[src/rtl/score_pkg.sv]
// Purpose : shared types and constants for the score keeper (FSM state, BCD digit, saturation points).
// Latency : n/a (package only).
// Backpressure : n/a.
package score_pkg;

   // Two-state service FSM: IDLE picks one pending event, ADD pumps score increments.
   typedef enum logic {
      IDLE = 1'b0,
      ADD  = 1'b1
   } state_t;

   // One packed BCD digit.
   typedef logic [3:0] bcd_t;

   localparam bcd_t        BCD_MAX_DIGIT = 4'd9;
   localparam logic [15:0] SCORE_SAT     = 16'h9999;
   localparam logic [7:0]  COMBO_SAT     = 8'h99;

   // Multiplier from the combo tens digit: tens+1, clipped at max_mult.
   function automatic logic [2:0] calc_mult(input bcd_t tens, input int unsigned max_mult);
      int unsigned m;
      m = 32'(tens) + 32'd1;
      if (m > max_mult) begin
         m = max_mult;
      end
      return m[2:0];
   endfunction

endpackage

[src/rtl/score_keeper_bcd_digit_inc.sv]
// Purpose : single BCD digit incrementer, chained through carry to build multi-digit counters.
// Latency : combinational.
// Backpressure : none.
// Ports   : digit/carry_in -> digit_out/carry_out (carry_out only when digit is 9 and carry_in set).
module bcd_digit_inc
   import score_pkg::*;
(
   input  bcd_t digit,
   input  logic carry_in,
   output bcd_t digit_out,
   output logic carry_out
);

   logic at_max;

   assign at_max    = (digit == BCD_MAX_DIGIT);
   assign carry_out = carry_in & at_max;

   always_comb begin
      digit_out = digit;
      if (carry_in) begin
         digit_out = at_max ? 4'd0 : digit + 4'd1;
      end
   end

endmodule

[src/rtl/score_keeper.sv]
// Purpose : collects per-lane hit/miss pulses, keeps BCD score, BCD combo and the combo multiplier.
// Latency : hit at E0 -> combo at E1, score +1 on E2..E(1+m); miss at E0 -> combo cleared at E1.
// Backpressure : none upstream; events queue in one pending bit per lane/class, a same-lane
//                repeat before service is lost and flagged on the sticky dropped output.
// Ports   : clk/reset(async, high), game_start (sync clear), hit/miss[NUM_LANES] pulses;
//           score_bcd[15:0], combo_bcd[7:0], mult[2:0], busy, dropped.
module score_keeper
   import score_pkg::*;
#(
   parameter int NUM_LANES = 4,
   parameter int MAX_MULT  = 4
) (
   input  logic                 clk,
   input  logic                 reset,
   input  logic                 game_start,
   input  logic [NUM_LANES-1:0] hit,
   input  logic [NUM_LANES-1:0] miss,
   output logic [15:0]          score_bcd,
   output logic [7:0]           combo_bcd,
   output logic [2:0]           mult,
   output logic                 busy,
   output logic                 dropped
);

   localparam logic [NUM_LANES-1:0] LANE_ONE = NUM_LANES'(1);

   state_t               state_q;
   logic [2:0]           add_cnt_q;
   logic [15:0]          score_q;
   logic [7:0]           combo_q;
   logic [NUM_LANES-1:0] pend_hit_q,  pend_hit_d;
   logic [NUM_LANES-1:0] pend_miss_q, pend_miss_d;
   logic                 dropped_q;

   logic [NUM_LANES-1:0] svc_hit, svc_miss;
   logic                 drop_evt;
   logic [15:0]          score_inc;
   logic [7:0]           combo_inc;
   logic [4:0]           score_c;
   logic [2:0]           combo_c;
   logic                 score_at_sat;
   logic                 combo_at_sat;

   // ---------------------------------------------------------------
   // BCD incrementers: carry into digit 0 is always set, so the final
   // carry-out is high exactly when every digit is 9 (saturation).
   // ---------------------------------------------------------------
   assign score_c[0] = 1'b1;
   assign combo_c[0] = 1'b1;

   for (genvar g = 0; g < 4; g++) begin : g_score_digit
      bcd_digit_inc u_inc (
         .digit     (score_q[4*g +: 4]),
         .carry_in  (score_c[g]),
         .digit_out (score_inc[4*g +: 4]),
         .carry_out (score_c[g+1])
      );
   end

   for (genvar g = 0; g < 2; g++) begin : g_combo_digit
      bcd_digit_inc u_inc (
         .digit     (combo_q[4*g +: 4]),
         .carry_in  (combo_c[g]),
         .digit_out (combo_inc[4*g +: 4]),
         .carry_out (combo_c[g+1])
      );
   end

   assign score_at_sat = score_c[4];
   assign combo_at_sat = combo_c[2];

   // ---------------------------------------------------------------
   // Service selection, IDLE only: hits beat misses, lowest lane first.
   // x & (~x + 1) isolates the lowest set bit.
   // ---------------------------------------------------------------
   always_comb begin
      svc_hit  = '0;
      svc_miss = '0;
      if (state_q == IDLE) begin
         if (|pend_hit_q) begin
            svc_hit = pend_hit_q & (~pend_hit_q + LANE_ONE);
         end else begin
            svc_miss = pend_miss_q & (~pend_miss_q + LANE_ONE);
         end
      end
   end

   // A pulse arriving on the same edge its bit is serviced is kept;
   // one arriving on a bit that stays pending is lost.
   assign pend_hit_d  = (pend_hit_q  & ~svc_hit)  | hit;
   assign pend_miss_d = (pend_miss_q & ~svc_miss) | miss;
   assign drop_evt    = |((hit  & pend_hit_q  & ~svc_hit) |
                          (miss & pend_miss_q & ~svc_miss));

   // Multiplier follows the live combo, so the value sampled at hit
   // service is the pre-increment one.
   assign mult = calc_mult(combo_q[7:4], MAX_MULT);

   // ---------------------------------------------------------------
   // State / counters
   // ---------------------------------------------------------------
   always_ff @(posedge clk or posedge reset) begin
      if (reset) begin
         state_q     <= IDLE;
         add_cnt_q   <= 3'd0;
         score_q     <= 16'h0000;
         combo_q     <= 8'h00;
         pend_hit_q  <= '0;
         pend_miss_q <= '0;
         dropped_q   <= 1'b0;
      end else if (game_start) begin
         state_q     <= IDLE;
         add_cnt_q   <= 3'd0;
         score_q     <= 16'h0000;
         combo_q     <= 8'h00;
         pend_hit_q  <= '0;
         pend_miss_q <= '0;
         dropped_q   <= 1'b0;
      end else begin
         pend_hit_q  <= pend_hit_d;
         pend_miss_q <= pend_miss_d;
         if (drop_evt) begin
            dropped_q <= 1'b1;
         end

         case (state_q)
            IDLE: begin
               if (|svc_hit) begin
                  add_cnt_q <= mult;
                  if (!combo_at_sat) begin
                     combo_q <= combo_inc;
                  end
                  state_q <= ADD;
               end else if (|svc_miss) begin
                  combo_q <= 8'h00;
               end
            end
            ADD: begin
               // At 9999 the cycle is still spent, only the score holds.
               if (!score_at_sat) begin
                  score_q <= score_inc;
               end
               add_cnt_q <= add_cnt_q - 3'd1;
               if (add_cnt_q == 3'd1) begin
                  state_q <= IDLE;
               end
            end
            default: state_q <= IDLE;
         endcase
      end
   end

   assign score_bcd = score_q;
   assign combo_bcd = combo_q;
   assign busy      = (state_q != IDLE) | (|pend_hit_q) | (|pend_miss_q);
   assign dropped   = dropped_q;

endmodule

[config.mk]
export PLATFORM = ihp-sg13g2
export DESIGN_NAME = score_keeper
export DESIGN_NICKNAME = d
export VERILOG_FILES = /design/src/rtl/score_pkg.sv /design/src/rtl/score_keeper_bcd_digit_inc.sv /design/src/rtl/score_keeper.sv
export SDC_FILE = /design/constraint.sdc
export NUM_CORES = 1
export LEC_CHECK = 0
export ABC_AREA = 1
export CORE_ASPECT_RATIO = 1.1
export CORE_UTILIZATION = 60
export CTS_CLUSTER_SIZE = 4
export DETAILED_ROUTE_END_ITERATION = 12
export DONT_BUFFER_PORTS = 1
export MAX_ROUTING_LAYER = Metal4
export PLACE_DENSITY = 0.79
export SYNTH_ARGS = -nofsm -noshare
export SYNTH_HDL_FRONTEND = slang
export SYNTH_SLANG_ARGS = --single-unit
[constraint.sdc]
create_clock -name clk -period 1.21 [get_ports clk]
set_input_delay 0.121 -clock clk [delete_from_list [all_inputs] [get_ports clk]]
set_output_delay 0.121 -clock clk [all_outputs]
set_load 0.1 [all_outputs]
==> impl_metrics.json, run 1 <==
{
  "clock-sinks": 37,
  "area_growth_pct": 16.2,
  "setup_viol": 0,
  "synth_top_area_share_pct": 46.0,
  "maxCapViolations": 0,
  "io_pins": 40,
  "ctsRootBufferMaster": "buf_4",
  "n_antenna_cell": 0,
  "fin_util_pct": 71.8,
  "crit_end": "score_bcd[7]",
  "avgSynthCellArea_um2": 13.4,
  "wl_metal4_um": 265,
  "rsz0062_at_grt": "true",
  "fin_nets": 366,
  "clock_latency_ns": 0.22,
  "crit_fanout": 7,
  "rows": 22,
  "dieArea_um2": 13500,
  "outcome": "complete, no violations",
  "synth_comb_area_leader": "simple AND/OR/NAND/NOR gates",
  "worstSetupEndpointType": "register",
  "swShare_pct": 35.6,
  "synth_compound_area_share_pct": 9.66,
  "timing.rr.end": "score_bcd[7]",
  "critPathTopFamily": "simple AND/OR/NAND/NOR gates",
  "grtUsageTotal_pct": 10.8,
  "core_area_um2": 6390,
  "wl_metal3_um": 2860,
  "p_int_mw": 2.55,
  "max_stage_delay_ns": 0.21,
  "dr.max_layer_used": "Metal4",
  "synth_xor_area_share_pct": 4.05,
  "grt_pass1_vias": 2056,
  "ff2ff_setup_slack_ns": 0.1,
  "io_buffers": 0,
  "reg2reg_depth": 7,
  "synth_fp_nets": 306,
  "arrival_ns": 1.22,
  "yosysTopAreaCell": "dfrbpq_1",
  "cts_made_buffers": 9,
  "stdcell_count": 360,
  "vias": 2081,
  "drt-metal2-wl_um": 4010,
  "ys_warn_count": 1,
  "slew_headroom_pct": 81.3,
  "synthCells": 295,
  "synth.cells.most_frequent": "nand2_1, nor2_1, dfrbpq_1",
  "die_h_um": 120,
  "drc": 0,
  "synth_ff_type": "dfrbpq_1",
  "p_leak_nw": 133,
  "clock_power_share_pct": 15.4,
  "place_congestion": 0.589,
  "skew_ns": 0.00669,
  "initial_utilization_pct": 61.8,
  "switching_power_mw": 1.41,
  "hold_viol": 0,
  "critPathLaunch": "score_bcd[1]",
  "nFillCells": 320,
  "drv_slew": 0,
  "vias_per_cell": 5.78,
  "ys_top_cells_by_area": "dfrbpq_1, nand2_1, nor2_1, nand3_1, inv_1",
  "clk_pin_slew_worst_paths_ns": 0.04,
  "critPathSlowestCell": "dfrbpq_2",
  "ys_seq_area_share_pct": 46.0,
  "netlist_area_um2": 3940,
  "hpwl_um": 5400,
  "fmax_mhz": 897,
  "tap_cells": 0,
  "ys_ff_latch": 37,
  "cp.depth": 7,
  "setup.worst_path.class": "register to register",
  "grt_max_degree": 12,
  "min_path_type": "input pin to register",
  "routed_wl_um": 7140,
  "period_needed_ns": 1.11,
  "cts_buffer_depth": 2,
  "fin_crit_sh_pct": 92.1,
  "grt-ovfl-total": 0,
  "dr.pass1.iters": 4,
  "ctsHtreeMaxLevel": 3,
  "ys_types": 23,
  "postRouteAntennaNets": 0,
  "first_iter_violations": 141,
  "p_comb_share_pct": 31.3,
  "cellPowerDensity_nw_per_um2": 865,
  "tightestPinTransition_ns": 0.470,
  "cp.required_ns": 1.32,
  "antenna_found_initial": 0,
  "grt_pass1_wl_um": 11700,
  "synthSimpleGateAreaFrac_pct": 34.2,
  "synthMuxAreaShare_pct": 0,
  "dieWidth_um": 112,
  "peakVddDrop_mv": 12.2,
  "critical_path_buf_inv_count": 2,
  "path_cells": "inv_1 > nand4_1 > nor2_2 > a21oi_2 > buf_1 > nand3_1 > nand2_1",
  "seq_power_share_pct": 53.2,
  "post-synth-top-count-cell": "nand2_1",
  "drv_fanout": 0,
  "avgRoutedWirePerCell_um": 19.8,
  "startpoint_type": "register",
  "dp_cells": 337,
  "cts_tree": "built",
  "r2r-start": "score_bcd[1]",
  "drive_above_1_share_pct": 13.1
}
-- final cells by class --
cell class / count / area [µm²] / area share [%]
clock buffer: 13 / 160 / 3.48
clock inverter: 3 / 16.3 / 0.356
sequential: 37 / 1850 / 40.3
inverter: 36 / 198 / 4.32
timing repair buffer: 52 / 443 / 9.66
multi-input combinational: 219 / 1920 / 41.9
-- cell families (layout without fill, tap and decap cells) --
| logic type | after synthesis | count (layout) |
|---|---|---|
| xor+xnor | 11 | 11 |
| flops | 37 | 37 |
| compound gates | 40 | 40 |
| buf+inv | 39 | 104 |
| simple gates | 168 | 168 |
-- what timing repair did --
item | in CTS | in global routing
setup endpoints to repair | 0 | 14
endpoints found under the hold margin | 9 | 1
resized for setup | 0 | 2
hold buffers | 4 | 1
setup buffers | 0 | 1
-- how the worst min path moves through the flow --
stage / slack, ns / start / cells after the start / to
after floorplan: 0.22 / hit[2] / 2 / pend_hit_q[2]
after global routing: 0.01 / hit[3] / 2 / pend_hit_q[3]
after CTS: 0.0008 / hit[1] / 2 / pend_hit_q[1]
final: 0.02 / hit[3] / 2 / pend_hit_q[3]
after detailed placement: 0.18 / game_start / 1 / pend_hit_q[0]
after global placement: 0.18 / game_start / 1 / pend_hit_q[1]
-- power by group through the flow --
stage | sequential [mW] | combinational (mW) | clock [mW]
floorplan | 2.57 | 0.543 | 0
global placement | 2.12 | 1.21 | 0
detailed placement | 2.13 | 1.22 | 0
CTS | 2.11 | 1.23 | 0.625
global route | 2.13 | 1.33 | 0.679
finish | 2.11 | 1.24 | 0.612
-- worst reg2reg max path: cells and delay by family (launching register included) --
kind,cells,stage delay [ns]
simple gates,4,0.49
flops,1,0.21
buf+inv,2,0.20
compound gates,1,0.11
-- sequential cells by signal (all words and copies together), names as in the netlist --
register / cells
pend_miss_q: 4
state_q: 1
combo_bcd: 8
dropped: 1
add_cnt_q: 3
pend_hit_q: 4
score_bcd: 16
-- placed cells by master, fill, tap and decap left out, types with 3 or more instances in the layout --
master	n
a21oi_1	20
buf_1	46
buf_2	3
buf_4	11
dfrbpq_1	19
dfrbpq_2	18
dlygate4sd3_1	5
inv_1	38
nand2_1	71
nand2b_1	4
nand3_1	26
nand4_1	8
nor2_1	36
nor2_2	8
nor3_1	7
o21ai_1	16
xnor2_1	11
-- layer usage --
layer | global-route usage (%) | vias up
Metal1 | - | 1112
Metal3 | 11.5 | 64
Metal4 | 0 | 0
Metal2 | 20.7 | 905
Metal5 | - | -
-- stage by stage --
step	area [µm²]	power, mW	TNS [ns]	hold slack (ns)	setup WS, ns
finish	4580	3.97	0	0.0201	0.0953
global route	4580	4.15	-0.000840	0.0129	-0.000840
CTS	4540	3.97	0	0.000830	0.0735
detailed placement	4290	3.35	0	0.184	0.134
global placement	4290	3.33	0	0.182	0.154
floorplan	4010	3.12	-0.240	0.216	-0.166
(Power assumes the default switching activity.)
==> run 2: changes to the inputs <==
Settings changed: CORE_ASPECT_RATIO 1.1 to 0.75.
==> impl_metrics.json, run 2 (same netlist as run 1, synthesis figures left out) <==
{
  "drt-metal2-wl_um": 3760,
  "fin_nets": 374,
  "clock_power_share_pct": 15.0,
  "antenna_found_initial": 0,
  "cp.required_ns": 1.30,
  "dieArea_um2": 13500,
  "dr.pass1.iters": 5,
  "switching_power_mw": 1.42,
  "critPathTopFamily": "buffers and inverters",
  "first_iter_violations": 181,
  "n_antenna_cell": 0,
  "tap_cells": 0,
  "path_cells": "buf_1 > nand3_1 > xnor2_1 > nand2_1 > o21ai_1",
  "ctsRootBufferMaster": "buf_4",
  "startpoint_type": "register",
  "largest_reg_flops": 16,
  "cts_made_buffers": 9,
  "initial_utilization_pct": 62.3,
  "grt_pass1_vias": 2101,
  "hold_viol": 0,
  "clock-sinks": 37,
  "cellPowerDensity_nw_per_um2": 850,
  "clock_latency_ns": 0.22,
  "min_path_type": "input pin to register",
  "final_area_um2": 4700,
  "drv_fanout": 0,
  "area_growth_pct": 19.1,
  "critical_path_buf_inv_count": 1,
  "peakVddDrop_mv": 8.65,
  "hpwl_um": 5570,
  "grt-ovfl-total": 0,
  "p_int_mw": 2.58,
  "avgRoutedWirePerCell_um": 20.3,
  "drv_slew": 0,
  "cts_tree": "built",
  "routed_wl_um": 7490,
  "wl_metal3_um": 3420,
  "cts_buffer_depth": 2,
  "seq_power_share_pct": 52.9,
  "slew_headroom_pct": 81.6,
  "ctsHtreeMaxLevel": 3,
  "p_comb_share_pct": 32.1,
  "grtUsageTotal_pct": 11.0,
  "place_congestion": 0.617,
  "critPathSlowestCell": "buf_1",
  "period_needed_ns": 1.16,
  "final_common_cell": "nand2_1",
  "vias_per_cell": 5.81,
  "fin_crit_sh_pct": 95.5,
  "finalPower_mw": 3.99,
  "drive_above_1_share_pct": 15.8,
  "fin_util_pct": 74.1,
  "core_area_um2": 6340,
  "swShare_pct": 35.4,
  "setup_slack_ns": 0.0545,
  "dieWidth_um": 129,
  "vias": 2137,
  "outcome": "complete, no violations",
  "grt_pass1_wl_um": 12000,
  "skew_ns": 0.00708,
  "placed_cell_area_um2": 4280,
  "post-place-ws_ns": -0.0191,
  "tightestPinTransition_ns": 0.462,
  "maxCapViolations": 0,
  "tns_ns": 0,
  "arrival_ns": 1.25,
  "mostFrequentLayoutCells": "nand2_1, buf_1, inv_1",
  "io_pins": 40,
  "die_h_um": 105,
  "clk_pin_slew_worst_paths_ns": 0.04,
  "wl_metal4_um": 304,
  "max_stage_delay_ns": 0.36,
  "grt_max_degree": 12,
  "postRouteAntennaNets": 0,
  "setup_viol": 0,
  "p_leak_nw": 128,
  "setup.worst_path.class": "register to register",
  "fmax_mhz": 865,
  "rows": 18,
  "io_buffers": 0,
  "crit_fanout": 3,
  "worstSetupEndpointType": "register",
  "drc": 0
}
run 2: cell count changes in the layout (fill, tap and decap cells not counted):
cell,change
inv_1,-1
dlygate4sd3_1,+1
nand2_1,-1
buf_2,+3
buf_4,+2
dfrbpq_1,-3
buf_8,+1
dfrbpq_2,+3
buf_1,+1
nand2_2,+1
inv_2,+1
run 2: repair_timing:
| item | CTS | global route |
|---|---|---|
| setup endpoints to repair | 8 | 19 |
| resized for setup | 0 | 9 |
| setup buffers | 1 | 9 |
| endpoints found under the hold margin | 9 | 1 |
| pin swaps | 0 | 5 |
| hold buffers | 5 | 1 |
run 2: metal layers:
metal,share of wire (%),vias up,GRT usage (%)
Metal4,4.1,0,0.106
Metal1,-,1130,-
Metal3,46,69,13.0
Metal5,0,-,-
Metal2,50,938,19.3
run 2: final cells by class:
cell class | count | area [µm²]
clock buffers | 13 | 160
clock inverters | 3 | 16.3
fillers | 297 | 1640
inverters | 36 | 200
multi-input cells | 219 | 1930
flip-flops and latches | 37 | 1850
repair buffers | 60 | 546
run 2: path summary, 6_finish.rpt:
kind | start | endpoint | slack, ns | cells after the start
max in group asynchronous | reset | combo_bcd[3] | 0.67 | 3
worst min register to register | pend_miss_q[2] | pend_miss_q[2] | 0.32 | 2
min in group asynchronous | reset | pend_miss_q[2] | 0.16 | 1
worst max-delay path | score_bcd[2] | score_bcd[3] | 0.05 | 5
worst max register to register | score_bcd[2] | score_bcd[3] | 0.05 | 5
worst min-delay path | hit[3] | pend_hit_q[3] | 0.02 | 2
run 2: metrics by stage:
step / hold WS, ns / instances
6_report: 0.0214 / 368
5_1_grt: 0.0112 / 368
4_1_cts: 0.0124 / 357
3_5_place_dp: 0.182 / 335
3_3_place_gp: 0.182 / 335
2_1_floorplan: 0.216 / 295
run 2: power by group through the flow:
stage,clock network [mW],logic [mW],registers (mW)
2_1_floorplan,0,0.543,2.57
3_5_place_dp,0,1.22,2.13
3_3_place_gp,0,1.21,2.12
6_report,0.601,1.28,2.11
4_1_cts,0.613,1.24,2.11
5_1_grt,0.664,1.38,2.14
run 2: worst register-to-register path, stage delays in order (launching register included):
cell      delay, ns
dfrbpq_2       0.19
buf_1          0.36
nand3_1        0.21
xnor2_1        0.11
nand2_1        0.08
o21ai_1        0.08
==> run 3: changes to the inputs <==
Settings changed: ABC_AREA 1 to unset, CTS_BUF_LIST set to sg13g2_buf_4, CTS_CLUSTER_DIAMETER set to 60.
==> impl_metrics.json, run 3 <==
{
  "ys_warn_count": 1,
  "period_needed_ns": 1.17,
  "clk_pin_slew_worst_paths_ns": 0.04,
  "finalPower_mw": 2.65,
  "first_iter_violations": 151,
  "vias_per_cell": 6.00,
  "rows": 17,
  "fmax_mhz": 858,
  "holdPathEnd": "pend_hit_q[2]",
  "swShare_pct": 19.8,
  "startpoint_type": "register",
  "peakVddDrop_mv": 3.56,
  "ctsHtreeMaxLevel": 3,
  "grt_max_degree": 21,
  "avgSynthCellArea_um2": 15.4,
  "synth_ff_type": "dfrbpq_1",
  "dp_cells": 288,
  "r2r-start": "score_bcd[4]",
  "tns_ns": 0,
  "max_stage_delay_ns": 0.21,
  "placed_cell_area_um2": 4140,
  "slew_headroom_pct": 80.5,
  "stdcell_count": 323,
  "fin_hold_ws_ns": 0.0238,
  "arrival_ns": 1.04,
  "dieArea_um2": 13100,
  "largest_reg_flops": 16,
  "outcome": "complete, no violations",
  "vias": 1937,
  "synth_fp_nets": 256,
  "clock-sinks": 37,
  "fin_nets": 329,
  "tightestPinTransition_ns": 0.489,
  "tap_cells": 0,
  "drive_above_1_share_pct": 15.5,
  "fin_crit_sh_pct": 96.3,
  "ys_ff_latch": 37,
  "ys_top_cells_by_area": "dfrbpq_1, o21ai_1, nor2_1, a21oi_1, and2_1",
  "switching_power_uw": 525,
  "drc": 0,
  "cts_tree": "built",
  "timing.rr.end": "score_bcd[7]",
  "yosysTopAreaCell": "dfrbpq_1",
  "hold_viol": 0,
  "post-synth-top-count-cell": "dfrbpq_1",
  "netlist_area_um2": 3760,
  "setup_viol": 0,
  "clock_power_share_pct": 21.7,
  "routed_wl_um": 7260,
  "hpwl_um": 5260,
  "post-place-ws_ns": 0.0523,
  "grt_pass1_wl_um": 11800,
  "hp-start": "hit[2]",
  "io_pins": 40,
  "io_buffers": 0,
  "core_area_um2": 5830,
  "final_common_cell": "buf_1",
  "die_h_um": 104,
  "critPathSlowestCell": "dfrbpq_2",
  "setup_slack_ns": 0.0443,
  "p_leak_nw": 108,
  "cts_buffer_depth": 2,
  "place_congestion": 0.597,
  "ys_types": 28,
  "ctsRootBufferMaster": "buf_4",
  "grt-ovfl-total": 0,
  "skew_ns": 0.00900,
  "synth.cells.most_frequent": "dfrbpq_1, nor2_1, o21ai_1",
  "worstSetupEndpointType": "output pin",
  "setup.worst_path.class": "register to output pin",
  "drv_fanout": 0,
  "seq_power_share_pct": 66.4,
  "mostFrequentLayoutCells": "buf_1, inv_1, o21ai_1",
  "antenna_found_initial": 0,
  "avgRoutedWirePerCell_um": 22.5,
  "p_int_mw": 2.12,
  "dr.pass1.iters": 4,
  "grt_pass1_vias": 1922,
  "min_path_type": "input pin to register",
  "p_comb_share_pct": 11.9,
  "cellPowerDensity_nw_per_um2": 582,
  "fin_util_pct": 78.1,
  "ff2ff_setup_slack_ns": 0.06,
  "crit_fanout": 5,
  "path_cells": "or4_1 > nor2_2 > nand2_2 > or3_1 > buf_8",
  "cts_made_buffers": 9,
  "n_antenna_cell": 0,
  "drv_slew": 0,
  "initial_utilization_pct": 64.6,
  "area_growth_pct": 20.9,
  "synthCells": 245,
  "clock_latency_ns": 0.23,
  "rsz0062_at_grt": "true",
  "reg2reg_depth": 4,
  "dieWidth_um": 126,
  "ys_seq_area_share_pct": 48.2,
  "grtUsageTotal_pct": 11.2,
  "final_area_um2": 4550,
  "cp.required_ns": 1.09,
  "maxCapViolations": 0,
  "hold_depth": 2,
  "postRouteAntennaNets": 0,
  "synth_top_area_share_pct": 48.2
}
run 3: cell types whose count changed after synthesis, sizes merged, moves of 11 or more:
cell   before  now
nand2      73   15
nor2       44   27
nand3      26    9
o21ai      16   27
and2        0   13
inv        36   20
run 3: cell families (layout without fill, tap and decap cells):
| family | count (synthesis) | in the layout | share of synthesized area [%] |
|---|---|---|---|
| simple gates | 113 | 113 | 27.7 |
| mux | 4 | 4 | 1.93 |
| compound gates | 53 | 53 | 13.5 |
| flops | 37 | 37 | 48.2 |
| xor+xnor | 11 | 11 | 4.24 |
| buf+inv | 27 | 105 | 4.48 |
run 3: what timing repair did:
| action | CTS | global route |
|---|---|---|
| hold buffers | 9 | 0 |
| resized for setup | 5 | 5 |
| setup buffers | 3 | 4 |
| pin swaps | 2 | 5 |
| endpoints found under the hold margin | 20 | 0 |
| endpoints found under the setup margin | 1 | 11 |
run 3: power groups by stage:
stage	Sequential [mW]	Clock [mW]	Combinational (mW)
after global placement	1.77	0	0.268
after floorplan	1.84	0	0.150
after CTS	1.75	0.589	0.307
after detailed placement	1.77	0	0.275
final	1.76	0.575	0.315
after global routing	1.76	0.638	0.346
run 3: final cells by class:
| cell class | count | area (µm²) |
|---|---|---|
| clock buffers | 9 | 131 |
| clock inverters | 7 | 38.1 |
| fillers | 246 | 1280 |
| inverters | 20 | 109 |
| multi-input cells | 181 | 1810 |
| flip-flops and latches | 37 | 1850 |
| repair buffers | 69 | 613 |
run 3: critical path: cells and delay by family (launching register included):
family | cells | cell delay, ns
AND/OR/NAND/NOR | 4 | 0.49
flip-flops | 1 | 0.21
buffers and inverters | 1 | 0.11
run 3: worst max path at each step:
stage | start | endpoint | slack [ns] | cells after the start
after global routing | pend_hit_q[0] | busy | -0.04 | 5
final | pend_hit_q[2] | busy | 0.04 | 5
after floorplan | combo_bcd[6] | add_cnt_q[0] | -0.12 | 5
after detailed placement | score_bcd[1] | score_bcd[7] | 0.05 | 6
after global placement | score_bcd[1] | score_bcd[7] | 0.07 | 6
after CTS | pend_hit_q[0] | busy | 0.002 | 5
run 3: routing by layer:
| layer | routed length [µm] | track usage [%] | up-vias |
|---|---|---|---|
| Metal5 | 0 | - | - |
| Metal4 | 106 | 0 | 0 |
| Metal3 | 3430 | 13.4 | 32 |
| Metal2 | 3720 | 19.4 | 873 |
| Metal1 | - | - | 1032 |
